`src/rtl/stereo_pkg.sv`:
```
// Shared constants for the stereo auto-panner: pan mode encodings
// and triangle direction values. No ports.
package stereo_pkg;

    localparam logic [1:0] MODE_MANUAL   = 2'd0;
    localparam logic [1:0] MODE_TRIANGLE = 2'd1;
    localparam logic [1:0] MODE_SAW      = 2'd2;
    localparam logic [1:0] MODE_BEAT     = 2'd3;

    localparam logic DIR_UP   = 1'b0;
    localparam logic DIR_DOWN = 1'b1;

endpackage

```
`src/rtl/stereo_autopan_if.sv`:
```
// Sample stream bundle: mono sample in (sample_valid, codec_sample),
// split stereo out (out_valid, codec_sample_left/right).
interface stereo_autopan_if #(
    parameter int SAMPLE_W = 16
);

    logic                       sample_valid;
    logic signed [SAMPLE_W-1:0] codec_sample;
    logic                       out_valid;
    logic signed [SAMPLE_W-1:0] codec_sample_left;
    logic signed [SAMPLE_W-1:0] codec_sample_right;

    modport master (
        output sample_valid, codec_sample,
        input  out_valid, codec_sample_left, codec_sample_right
    );

    modport slave (
        input  sample_valid, codec_sample,
        output out_valid, codec_sample_left, codec_sample_right
    );

endinterface

```
`src/rtl/pan_lfo.sv`:
```
// Pan position generator: step timer, beat edge detect, mode-change
// detect and p/dir state. In: mode, manual_pan, beat. Out: p.
module pan_lfo
    import stereo_pkg::*;
#(
    parameter int GAIN_W      = 4,
    parameter int STEP_PERIOD = 250000000,
    parameter int CNT_W       = 40
) (
    input  logic            clk,
    input  logic            reset,
    input  logic [1:0]      mode,
    input  logic [GAIN_W:0] manual_pan,
    input  logic            beat,
    output logic [GAIN_W:0] p
);

    localparam int PW = GAIN_W + 1;
    localparam logic [PW-1:0] PMAX = PW'(2 ** GAIN_W);
    localparam logic [CNT_W-1:0] CNT_LAST = CNT_W'(STEP_PERIOD - 1);

    logic [PW-1:0]    p_d;
    logic             dir_q, dir_d;
    logic [CNT_W-1:0] cnt_q, cnt_d;
    logic             beat_q;
    logic [1:0]       mode_q;
    logic             mode_chg, timed, cnt_end, tick;
    logic [PW-1:0]    manual_clamp, p_clamp;

    assign mode_chg = (mode != mode_q);
    assign timed    = (mode == MODE_TRIANGLE) || (mode == MODE_SAW);
    assign cnt_end  = (cnt_q == CNT_LAST);
    // A tick coinciding with a mode change is dropped.
    assign tick     = !mode_chg &&
                      ((timed && cnt_end) ||
                       (mode == MODE_BEAT && beat && !beat_q));

    assign manual_clamp = (manual_pan > PMAX) ? PMAX : manual_pan;
    assign p_clamp      = (p > PMAX) ? PMAX : p;

    always_comb begin
        p_d   = p;
        dir_d = dir_q;
        cnt_d = '0;
        if (timed && !mode_chg && !cnt_end)
            cnt_d = cnt_q + CNT_W'(1);
        if (mode_chg) begin
            p_d   = p_clamp;
            dir_d = DIR_UP;
        end else if (mode == MODE_MANUAL) begin
            p_d = manual_clamp;
        end else if (tick) begin
            if (mode == MODE_SAW) begin
                p_d = (p == PMAX) ? '0 : p + PW'(1);
            end else if (dir_q == DIR_UP && p != PMAX) begin
                p_d = p + PW'(1);
                if (p_d == PMAX) dir_d = DIR_DOWN;
            end else begin
                // Also covers entering a triangle at PMAX heading up.
                p_d   = p - PW'(1);
                dir_d = (p_d == '0) ? DIR_UP : DIR_DOWN;
            end
        end
    end

    dffr #(.W(PW))    u_p    (.clk(clk), .rst_n(reset), .d(p_d),   .q(p));
    dffr #(.W(1))     u_dir  (.clk(clk), .rst_n(reset), .d(dir_d), .q(dir_q));
    dffr #(.W(CNT_W)) u_cnt  (.clk(clk), .rst_n(reset), .d(cnt_d), .q(cnt_q));
    dffr #(.W(1))     u_beat (.clk(clk), .rst_n(reset), .d(beat),  .q(beat_q));
    dffr #(.W(2))     u_mode (.clk(clk), .rst_n(reset), .d(mode),  .q(mode_q));

endmodule

```
`src/rtl/stereo_dff.sv`:
```
// Flop cells with synchronous active-low reset to zero.
// Ports: clk, rst_n, optional en, d in, q out (W bits).
module dffr #(
    parameter int W = 1
) (
    input  logic         clk,
    input  logic         rst_n,
    input  logic [W-1:0] d,
    output logic [W-1:0] q
);
    always_ff @(posedge clk) begin
        if (!rst_n) q <= '0;
        else        q <= d;
    end
endmodule

module dffre #(
    parameter int W = 1
) (
    input  logic         clk,
    input  logic         rst_n,
    input  logic         en,
    input  logic [W-1:0] d,
    output logic [W-1:0] q
);
    always_ff @(posedge clk) begin
        if (!rst_n)  q <= '0;
        else if (en) q <= d;
    end
endmodule

```
`src/rtl/stereo_autopan.sv`:
```
// Mono to stereo auto-panner, 2-cycle pipeline, left = s*p/PMAX,
// right = s - left. Ports: clk, reset, mode, manual_pan, beat, pan_pos, bus.
module stereo_autopan #(
    parameter int SAMPLE_W    = 16,
    parameter int GAIN_W      = 4,
    parameter int STEP_PERIOD = 250000000,
    parameter int CNT_W       = 40
) (
    input  logic            clk,
    input  logic            reset,
    input  logic [1:0]      mode,
    input  logic [GAIN_W:0] manual_pan,
    input  logic            beat,
    output logic [GAIN_W:0] pan_pos,
    stereo_autopan_if.slave bus
);

    localparam int PW = SAMPLE_W + GAIN_W + 2;

    logic [GAIN_W:0]            p, p1;
    logic signed [SAMPLE_W-1:0] s1, left_d, right_d;
    logic                       v1;
    logic signed [PW-1:0]       s_ext, p_ext, prod;

    pan_lfo #(
        .GAIN_W(GAIN_W),
        .STEP_PERIOD(STEP_PERIOD),
        .CNT_W(CNT_W)
    ) u_lfo (
        .clk(clk),
        .reset(reset),
        .mode(mode),
        .manual_pan(manual_pan),
        .beat(beat),
        .p(p)
    );

    assign pan_pos = p;

    dffre #(.W(SAMPLE_W)) u_s1 (.clk(clk), .rst_n(reset),
        .en(bus.sample_valid), .d(bus.codec_sample), .q(s1));
    dffre #(.W(GAIN_W+1)) u_p1 (.clk(clk), .rst_n(reset),
        .en(bus.sample_valid), .d(p), .q(p1));
    dffr #(.W(1)) u_v1 (.clk(clk), .rst_n(reset),
        .d(bus.sample_valid), .q(v1));

    // p is non-negative, so the product never exceeds |s| * PMAX;
    // taking bits [GAIN_W +: SAMPLE_W] is the arithmetic shift.
    assign s_ext   = {{(GAIN_W+2){s1[SAMPLE_W-1]}}, s1};
    assign p_ext   = {{(SAMPLE_W+1){1'b0}}, p1};
    assign prod    = s_ext * p_ext;
    assign left_d  = prod[GAIN_W +: SAMPLE_W];
    assign right_d = s1 - left_d;

    dffre #(.W(SAMPLE_W)) u_left (.clk(clk), .rst_n(reset),
        .en(v1), .d(left_d), .q(bus.codec_sample_left));
    dffre #(.W(SAMPLE_W)) u_right (.clk(clk), .rst_n(reset),
        .en(v1), .d(right_d), .q(bus.codec_sample_right));
    dffr #(.W(1)) u_ov (.clk(clk), .rst_n(reset),
        .d(v1), .q(bus.out_valid));

endmodule

```
`src/flat_wrapper.sv`:
```
// flat-port wrapper written by rule: the top's interface ports become plain ports
module stereo_autopan_flat 
#(
    parameter int SAMPLE_W    = 16,
    parameter int GAIN_W      = 4,
    parameter int STEP_PERIOD = 250000000,
    parameter int CNT_W       = 40
)
  (clk, reset, mode, manual_pan, beat, pan_pos, bus_sample_valid, bus_codec_sample, bus_out_valid, bus_codec_sample_left, bus_codec_sample_right);
  stereo_autopan_if #(.SAMPLE_W(SAMPLE_W)) bus_i ();
  input  logic clk;
  input  logic reset;
  input  logic [1:0] mode;
  input  logic [GAIN_W:0] manual_pan;
  input  logic beat;
  output logic [GAIN_W:0] pan_pos;
  input wire logic [$bits(bus_i.sample_valid)-1:0] bus_sample_valid;
  input wire logic [$bits(bus_i.codec_sample)-1:0] bus_codec_sample;
  output wire logic [$bits(bus_i.out_valid)-1:0] bus_out_valid;
  output wire logic [$bits(bus_i.codec_sample_left)-1:0] bus_codec_sample_left;
  output wire logic [$bits(bus_i.codec_sample_right)-1:0] bus_codec_sample_right;
  assign bus_i.sample_valid = bus_sample_valid;
  assign bus_i.codec_sample = bus_codec_sample;
  assign bus_out_valid = bus_i.out_valid;
  assign bus_codec_sample_left = bus_i.codec_sample_left;
  assign bus_codec_sample_right = bus_i.codec_sample_right;
  stereo_autopan #(.SAMPLE_W(SAMPLE_W), .GAIN_W(GAIN_W), .STEP_PERIOD(STEP_PERIOD), .CNT_W(CNT_W)) u_core (.clk(clk), .reset(reset), .mode(mode), .manual_pan(manual_pan), .beat(beat), .pan_pos(pan_pos), .bus(bus_i));
endmodule
```
`config.mk`:
```
export PLATFORM = asap7
export DESIGN_NAME = stereo_autopan_flat
export DESIGN_NICKNAME = d
export VERILOG_FILES = /design/src/rtl/stereo_pkg.sv /design/src/rtl/stereo_autopan_if.sv /design/src/rtl/pan_lfo.sv /design/src/rtl/stereo_dff.sv /design/src/rtl/stereo_autopan.sv /design/src/flat_wrapper.sv
export SDC_FILE = /design/constraint.sdc
export NUM_CORES = 1
export LEC_CHECK = 0
export BUFFER_PORTS_ARGS = -buffer_cell BUFx2_ASAP7_75t_R
export CAP_MARGIN = 40
export CORE_UTILIZATION = 62
export CORNER = TC
export DETAILED_ROUTE_END_ITERATION = 8
export PLACE_DENSITY = 0.83
export RECOVER_POWER = 50
export SYNTH_ARGS = -nofsm -noshare
export SYNTH_HDL_FRONTEND = slang
export SYNTH_SLANG_ARGS = --single-unit
```
`constraint.sdc`:
```
# times in ps, capacitances in fF
create_clock -name clk -period 890 [get_ports clk]
set_input_delay 44.5 -clock clk [delete_from_list [all_inputs] [get_ports clk]]
set_output_delay 44.5 -clock clk [all_outputs]
set_load 2 [all_outputs]
```
==> results of run 1 <==
-- power by group through the flow --
stage	logic [mW]	clock network (mW)	registers, mW
3_5_place_dp	0.127	0	0.160
4_1_cts	0.127	0.0884	0.154
6_report	0.128	0.0880	0.154
3_3_place_gp	0.126	0	0.160
5_1_grt	0.134	0.0919	0.154
2_1_floorplan	0.116	0	0.154
-- flip-flops by register name (all words and copies together) (netlist names) --
register               count
u_core.u_right.q          16
u_core.u_lfo.u_mode.q      2
u_core.u_ov.q              1
u_core.u_lfo.u_dir.q       1
u_core.u_s1.q             16
u_core.u_left.q           16
u_core.u_p1.q              5
u_core.u_lfo.u_p.q         5
u_core.u_v1.q              1
u_core.u_lfo.u_cnt.q      40
u_core.u_lfo.u_beat.q      1
-- through the flow --
step | instance area [um^2] | worst slack, ps | hold WS (ps) | utilization
after floorplan | 123 | 43.1 | 51.5 | -
after global placement | 128 | 51.7 | 65.5 | 0.660
after detailed placement | 128 | 37.5 | 66.5 | 0.660
after CTS | 130 | 34.6 | 0.0472 | 0.674
after global routing | 131 | 2.69 | 0.203 | 0.678
final | 131 | 33.4 | 3.31 | 0.678
-- Yosys cell counts --
cell      number  share of area
AO221x1        6         0.0071
OAI21x1       17          0.016
OA211x2       55          0.052
AOI21x1        4         0.0038
AOI211x1       1         0.0014
AO31x2         4         0.0076
XNOR2x2       63          0.082
AOI22x1        3         0.0036
OR5x1          6         0.0057
AND5x1         4         0.0038
XOR2x2        29          0.038
AO211x2        4         0.0076
BUFx2         59          0.035
AO21x1        29          0.021
FAx1          45          0.075
OA221x2        1         0.0019
MAJx2         19          0.020
AO222x2        1         0.0014
NAND2x1       78          0.056
OAI22x1        4         0.0048
OR2x2         46          0.033
OR4x1         20          0.017
NOR3x1         4         0.0052
INVx1        126          0.045
OA222x2        3         0.0043
OA22x2         4         0.0048
OA31x2         4         0.0071
AND2x2        53          0.038
OA21x2        24          0.020
NAND3x1        1         0.0013
OR3x1         44          0.031
AND4x1        12          0.010
AND3x1        51          0.036
NOR2x1        79          0.056
DFFHQNx1     104           0.25
-- critical path: stages (launching register included) --
cell and delay, ps:
DFFHQNx1 81, BUFx3 45, NOR2x1 22, FAx1 43, INVx1 18, FAx1 41, INVx1 21, FAx1 116
OA22x2 47, OA211x2 38, AO222x2 51, AO21x1 27, AO31x2 25, MAJx2 30, OAI21x1 8, OA21x2 27
FAx1 19, XNOR2x2 33, XNOR2x2 33, XNOR2x2 39, AND3x1 19, NAND2x1 11, AND5x1 40
-- area by class of cell --
cell class	instances	area, um^2	area share
inverter	126	5.51	0.0420
tap	102	2.97	0.0227
timing repair buffer	96	7.36	0.0561
multi-input combinational	718	82.6	0.629
clock buffer	10	1.36	0.0103
sequential	104	30.3	0.231
clock inverter	6	1.06	0.00812
-- worst paths after layout --
kind,from,endpoint,slack (ps),depth (start not counted)
setup / recovery,u_core.u_p1.q[2],u_core.u_right.q[15],33,22
hold / removal,bus_codec_sample[14],u_core.u_s1.q[14],3,2
setup reg to reg,u_core.u_p1.q[2],u_core.u_right.q[15],33,22
hold reg to reg,u_core.u_lfo.u_cnt.q[4],u_core.u_lfo.u_cnt.q[4],65,2
-- logic make-up after synthesis --
| logic type | Yosys count |
|---|---|
| xor+xnor | 92 |
| compound gates | 164 |
| buf+inv | 185 |
| simple gates | 398 |
| flops | 104 |
| fa+ha+maj | 64 |
-- cell usage in the layout, fill, tap and decap left out, drive strengths merged, types with 6 or more instances in the layout --
master | synthesis | final
AO221 | 6 | 6
OR5 | 6 | 6
INV | 126 | 130
OR4 | 20 | 20
FA | 45 | 45
OA211 | 55 | 55
NAND2 | 78 | 78
DFFHQN | 104 | 104
MAJ | 19 | 19
AND3 | 51 | 51
AND2 | 53 | 53
XNOR2 | 63 | 63
AND4 | 12 | 12
OAI21 | 17 | 17
OR3 | 44 | 44
XOR2 | 29 | 29
OR2 | 46 | 46
NOR2 | 79 | 79
BUF | 59 | 106
OA21 | 24 | 24
AO21 | 29 | 29
-- metal layers --
metal	global-route usage	vias up	share of wire
M1	-	3329	-
M2	0.224	4631	0.37
M7	0	-	0
M6	0	0	0
M5	0.0156	0	0.015
M3	0.219	372	0.53
M4	0.0250	34	0.083
==> impl_metrics.ini, run 1 <==
[status]
outcome = finished with violations
violations = slew limit

[grt]
overflow = 0
grt_first_pass_wirelength_um = 3520
grt_pass1_vias = 7734
grt_max_degree = 66
grt_util_all_layers = 0.100

[logic_synthesis]
synthXorXnorAreaFrac = 0.120
ys_seq_elements = 104
seq_area_frac_synth = 0.247
yosys.area_share.simple = 0.293
synth_cells = 1007
synthAdderAreaFrac = 0.0952
syn_nets = 1079
syn-cell-area_um2 = 123
ys_warn_count = 1
avgSynthCellArea_um2 = 0.122
synth_comb_area_leader = simple AND/OR/NAND/NOR gates
yosys.cell_types.count = 35
synth_compound_area_frac = 0.164

[power]
p_clk_frac = 0.238
vdd_drop_max_mv = 1.18
p_switching_mw = 0.123
internal_power_mw = 0.247
p_total_mw = 0.370
power_frac_seq = 0.416
leakagePower_nw = 119
switching_share = 0.333
powerDensity_nw_per_um2 = 2820
pwr-share-comb = 0.347

[floorplanning]
core_um2 = 193
die-area_um2 = 258
die_h_um = 16.1
num_io_pins = 65
start_util = 0.635
die_w_um = 16.1
rows = 51

[sta]
final_max_slew_viol_count = 91
final.setup.tns_ps = 0
tightest_slew_ps = 361
rsz0062_at_grt = no
hold_violations = 0
maxSlewHeadroom = -0.129
fmax_ghz = 1.17
fin_crit_sh = 0.963
setup_viol = 0
worst_clock_skew_ps = 5.85
fin_crit_ps = 857

[layout]
drive_above_1_share = 0.398
antenna_cells = 0
instances_no_fill = 1162
final.fill_count = 970
syn2layout_area_growth_pct = 6.89
nets = 1127

[critical_path]
arrival_ps = 912
cp.required_ps = 945
start_kind = flip-flop
end_kind = flip-flop
critPathKind = reg2reg
path_max_fanout = 13

[clock_tree]
clock_sinks = 104
holdBufCountCts = 3
clk_pin_slew_ps = 33
root_buffer = BUFx4
cts_tree = done
postCtsSetupRepairBufs = 0
cts.repair.resized = 0
clk_latency_ps = 70
cts.path.max_buffers = 2
cts_inserted_buffers = 9
htree_levels = 3

[placed_design]
portBuffers = 64
dp_cells = 1131
gp_congestion = 0.571
dp.final_hpwl_um = 1650

[route]
wl_m2_um = 784
wl_per_cell_um = 1.81
wl_m4_um = 174
first_pass_iters = 4
drtIter0Drc = 213
dr_wl_m3_um = 1120
via_per_inst = 7.20
drc_errors = 0
vias = 8366
antenna_left = 0
wl_um = 2110

[job]
drv_cap = 0

[min_path]
hold_class = in2reg
Note: power is estimated with default switching activity, not from simulation.
==> inputs of run 2 (changes only) <==
CORE_UTILIZATION = 54   (was 62)
PLACE_DENSITY = 0.74   (was 0.83)
==> run 2 against run 1 <==
The run still ends with slew limit unresolved. Clock-buffer cell count rose by 3. Combinational power barely moved. Maximum frequency rose by 0.12%. Wire length increased by 2.1%. Worst setup slack improved by 1.0 ps. Power rose by 1.3%. Sequential power hardly changed. Flip-flop and latch count unchanged. Sequential share of layout area fell by 0.11 points. Global-route usage is 0.93 points lower. Critical endpoint unchanged.
==> impl_metrics.ini, run 2 (synthesized netlist as in run 1, its figures left out) <==
[status]
outcome = finished with violations
violations = slew limit

[grt]
overflow = 0
use_m2 = 0.214
grt_util_all_layers = 0.0912
grt_pass1_vias = 7587
grt_max_degree = 66
grt_first_pass_wirelength_um = 3520
top_usage_layer = M2
grt_use_m4 = 0.0240
grt_use_m3 = 0.189

[min_path]
hold-path-endpoint = u_core.u_lfo.u_beat.q
hold_class = in2reg
holdPathStages = 3
min_from = beat

[sta]
maxSlewHeadroom = -0.122
fin_crit_ps = 856
final.setup.tns_ps = 0
worst_clock_skew_ps = 6.48
rsz0062_at_grt = no
fin_crit_sh = 0.961
final_max_slew_viol_count = 48
setup_viol = 0
hold_violations = 0
tightest_slew_ps = 359
fmax_ghz = 1.17

[route]
drtIter0Drc = 234
wl_um = 2150
first_pass_iters = 6
via_per_inst = 7.07
wl_per_cell_um = 1.83
antenna_left = 0
drc_errors = 0
vias = 8318

[critical_path]
end_kind = flip-flop
arrival_ps = 913
reg2reg_from = u_core.u_p1.q[4]
r2r_setup_slack_ps = 34
r2r-end = u_core.u_right.q[15]
path_max_fanout = 17
start_kind = flip-flop
cp.required_ps = 948
rr_worst_depth = 21
critPathKind = reg2reg
critPathLaunch = u_core.u_p1.q[4]

[clock_tree]
htree_levels = 3
clk_pin_slew_ps = 33
cts_inserted_buffers = 9
clock_sinks = 104
cts.path.max_buffers = 2
root_buffer = BUFx4
clk_latency_ps = 71
cts_tree = done

[power]
pwr-share-comb = 0.343
power_frac_seq = 0.410
p_clk_frac = 0.248
leakagePower_nw = 120
switching_share = 0.320
p_switching_mw = 0.120
powerDensity_nw_per_um2 = 2840
internal_power_mw = 0.255
vdd_drop_max_mv = 1.34

[layout]
nets = 1133
fin_util = 0.591
final.fill_count = 1246
antenna_cells = 0
final_common_cell = INVx1
largest_reg_flops = 40
drive_above_1_share = 0.402
largest-register = u_core.u_lfo.u_cnt.q
syn2layout_area_growth_pct = 7.42
final_cell_mix = INVx1, DFFHQNx1, BUFx2, NOR2x1, NAND2x1

[floorplanning]
core_um2 = 223
die_h_um = 17.1
rows = 55
num_io_pins = 65
start_util = 0.550
die-area_um2 = 291
die_w_um = 17.1

[placed_design]
gp_congestion = 0.549
portBuffers = 64
dp.final_hpwl_um = 1640

[job]
drv_cap = 0
[run 2: changes by cell type in the layout (fill, tap and decap cells not counted), sizes merged]
cell,before,now
CKINVDC,2,1
BUF,106,115
INV,130,128
[run 2: critical path, cell delays in order, from the launching register on]
cell and delay (ps):
DFFHQNx1 97, BUFx3 53, OR3x1 41, NOR2x1 19
FAx1 40, INVx1 20, FAx1 121, OA22x2 48
OA211x2 38, AO222x2 51, AO21x1 27, AO31x2 25
MAJx2 30, OAI21x1 8, OA21x2 26, FAx1 19
XNOR2x2 33, XNOR2x2 34, XNOR2x2 39, AND3x1 19
NAND2x1 11, AND5x1 40
[run 2: how the worst max path moves through the flow]
| stage | slack, ps | to | cells past startpoint |
|---|---|---|---|
| global placement | 43 | u_core.u_right.q[15] | 23 |
| detailed placement | 28 | u_core.u_right.q[15] | 23 |
| global route | 2 | u_core.u_right.q[15] | 22 |
| CTS | 26 | u_core.u_right.q[15] | 23 |
| floorplan | 43 | u_core.u_right.q[15] | 25 |
| finish | 34 | u_core.u_right.q[15] | 21 |
[run 2: metrics by stage]
stage / hold WS, ps / area, um^2 / cells / power (mW) / setup WS [ps]
after floorplan: 51.5 / 123 / 1007 / 0.271 / 43.1
after global placement: 65.9 / 128 / 1141 / 0.286 / 42.8
after detailed placement: 65.9 / 128 / 1141 / 0.286 / 27.9
after CTS: 0.132 / 131 / 1169 / 0.376 / 25.7
after global routing: 2.77 / 132 / 1176 / 0.386 / 2.12
final: 8.42 / 132 / 1176 / 0.375 / 34.4
[run 2: what timing repair did]
action	4_1_cts	5_1_grt
endpoints found under the setup margin	0	1
setup buffers	0	1
resized for setup	0	0
hold endpoints to repair	12	6
hold buffers	12	6
[run 2: layer usage]
layer,vias up,wire (um)
M7,-,0
M6,0,0
M5,0,42
M4,42,166
M3,353,1090
M2,4583,856
M1,3340,-
[run 2: area by class of cell]
cell class,count,area [um^2],share of cell area
Inverter,126,5.51,0.0418
Tap cell,110,3.21,0.0243
Clock buffer,13,1.84,0.0139
Timing Repair Buffer,102,7.83,0.0594
Multi-Input combinational cell,718,82.6,0.626
Clock inverter,3,0.525,0.00398
Sequential cell,104,30.3,0.230
[run 2: power by group through the flow]
stage / registers, mW / logic (mW) / clock network (mW)
after floorplan: 0.154 / 0.116 / 0
after global placement: 0.160 / 0.126 / 0
after detailed placement: 0.160 / 0.127 / 0
after CTS: 0.154 / 0.128 / 0.0938
after global routing: 0.154 / 0.135 / 0.0976
final: 0.154 / 0.128 / 0.0928
==> inputs of run 3 (changes only) <==
CORE_ASPECT_RATIO = 1.75   (was unset)
PLACE_DENSITY = 0.86   (was 0.74)
==> run 3 against run 2 <==
The flow still finishes with violations (slew limit). Clock skew increased by 0.90 ps. Power is 0.24% lower. Clock-buffer cell count is 3 lower. Core utilization grew 0.39 points. Final cell count grew 3.0%. Combinational power about the same. Via count rose by 2.4%. Clock power decreased by 2%. Flip-flop and latch count unchanged. Critical path depth increased by 1. Register-to-register slack worse by 4 ps. Critical path type unchanged.
==> impl_metrics.ini, run 3 (synthesized netlist as in run 1, its figures left out) <==
[status]
outcome = finished with violations
violations = slew limit

[route]
wl_per_cell_um = 1.87
drc_errors = 0
wl_um = 2260
via_per_inst = 7.03
antenna_left = 0
vias = 8519
first_pass_iters = 4
drtIter0Drc = 184

[layout]
syn2layout_area_growth_pct = 8.41
nets = 1132
instances_no_fill = 1211
stdcell_area_um2 = 133
largest-register = u_core.u_lfo.u_cnt.q
final.fill_count = 1141
final_common_cell = INVx1
final_cell_mix = INVx1, DFFHQNx1, BUFx2, NOR2x1, NAND2x1
drive_above_1_share = 0.401
largest_reg_flops = 40
antenna_cells = 0

[clock_tree]
htree_levels = 3
clk_pin_slew_ps = 36
cts.path.max_buffers = 2
cts.repair.resized = 0
clock_sinks = 104
cts_inserted_buffers = 9
root_buffer = BUFx4
cts_tree = done
clk_latency_ps = 73

[sta]
final_max_slew_viol_count = 48
rsz0062_at_grt = no
layout_setup_ws_ps = 30.1
fin_crit_sh = 0.966
hold_violations = 0
fin_crit_ps = 860
maxSlewHeadroom = -0.178
whs_ps = 6.12
worst_clock_skew_ps = 7.39
tightest_slew_ps = 377
final.setup.tns_ps = 0
fmax_ghz = 1.16
setup_viol = 0

[power]
powerDensity_nw_per_um2 = 2810
leakagePower_nw = 119
vdd_drop_max_mv = 1.13

[floorplanning]
start_util = 0.549
die_h_um = 21.9
die-area_um2 = 294
num_io_pins = 65
die_w_um = 13.4
core_um2 = 224
rows = 73

[grt]
grt_first_pass_wirelength_um = 3730
overflow = 0
grt_pass1_vias = 8293
grt_util_all_layers = 0.0962
grt_max_degree = 66

[critical_path]
cp.required_ps = 947
critPathKind = reg2reg
path_max_fanout = 17
start_kind = flip-flop
end_kind = flip-flop
arrival_ps = 917

[placed_design]
place_area_um2 = 129
dp.final_hpwl_um = 1770
dp_cells = 1175
pre_cts_ws_ps = 32.5
portBuffers = 64
gp_congestion = 0.551

[min_path]
hold_class = in2reg

[job]
drv_cap = 0
[run 3: cell types whose count changed in the layout (fill, tap and decap cells not counted)]
cell / previous run / this run
BUFx10: 2 / 0
BUFx2: 88 / 86
BUFx3: 12 / 13
BUFx6f: 3 / 2
CKINVDCx10: 0 / 1
CKINVDCx8: 0 / 1
INVx3: 0 / 1
INVx5: 2 / 1
INVx8: 0 / 1
[run 3: path summary, 6_finish.rpt]
check | startpoint | depth (start not counted) | slack (ps) | to
hold reg to reg | u_core.u_lfo.u_cnt.q[4] | 2 | 66 | u_core.u_lfo.u_cnt.q[4]
setup / recovery | u_core.u_p1.q[0] | 22 | 30 | u_core.u_right.q[15]
setup reg to reg | u_core.u_p1.q[0] | 22 | 30 | u_core.u_right.q[15]
hold / removal | manual_pan[0] | 4 | 6 | u_core.u_lfo.u_p.q[0]
[run 3: per-layer routing]
metal	wire, um	vias to the layer above	track usage
M7	0	-	0
M6	0	0	0
M5	68	0	0.0258
M4	172	61	0.0176
M3	1310	421	0.230
M2	709	4700	0.186
M1	-	3337	-
[run 3: worst max-delay path: stages (launching register included)]
cell and delay, ps:
DFFHQNx1 69, BUFx3 45, NOR2x1 31, FAx1 74, XOR2x2 48, FAx1 71, NOR2x1 32, FAx1 41
MAJx2 43, AO211x2 32, AO222x2 34, AO31x2 24, AO31x2 28, MAJx2 27, OAI21x1 11, OA21x2 22
FAx1 25, XNOR2x2 43, XNOR2x2 34, XNOR2x2 39, AND3x1 19, NAND2x1 11, AND5x1 40
[run 3: power by group]
| group | total (mW) | switching [mW] | internal [mW] | leakage [nW] |
|---|---|---|---|---|
| Combinational | 0.129 | 0.0616 | 0.0671 | 93.4 |
| Clock | 0.0911 | 0.0559 | 0.0352 | 2.81 |
| Sequential | 0.154 | 0.00865 | 0.145 | 23.1 |
| Total | 0.374 | 0.126 | 0.247 | 119 |
[run 3: through the flow]
stage	power [mW]	util
6_report	0.374	0.595
4_1_cts	0.375	0.595
3_5_place_dp	0.287	0.577
2_1_floorplan	0.271	-
5_1_grt	0.385	0.595
3_3_place_gp	0.285	0.577
[run 3: final cells by class]
| class | instances | area [um^2] | area share |
|---|---|---|---|
| Clock buffer | 10 | 1.36 | 0.0102 |
| Clock inverter | 6 | 1.31 | 0.00987 |
| Inverter | 126 | 5.51 | 0.0414 |
| Multi-Input combinational cell | 718 | 82.6 | 0.621 |
| Sequential cell | 104 | 30.3 | 0.228 |
| Tap cell | 146 | 4.26 | 0.0320 |
| Timing Repair Buffer | 101 | 7.70 | 0.0579 |
[run 3: what timing repair did]
item                                    CTS  global route
endpoints found under the setup margin    0             1
endpoints found under the hold margin    18             0
hold buffers                             18             0
setup buffers                             0             2
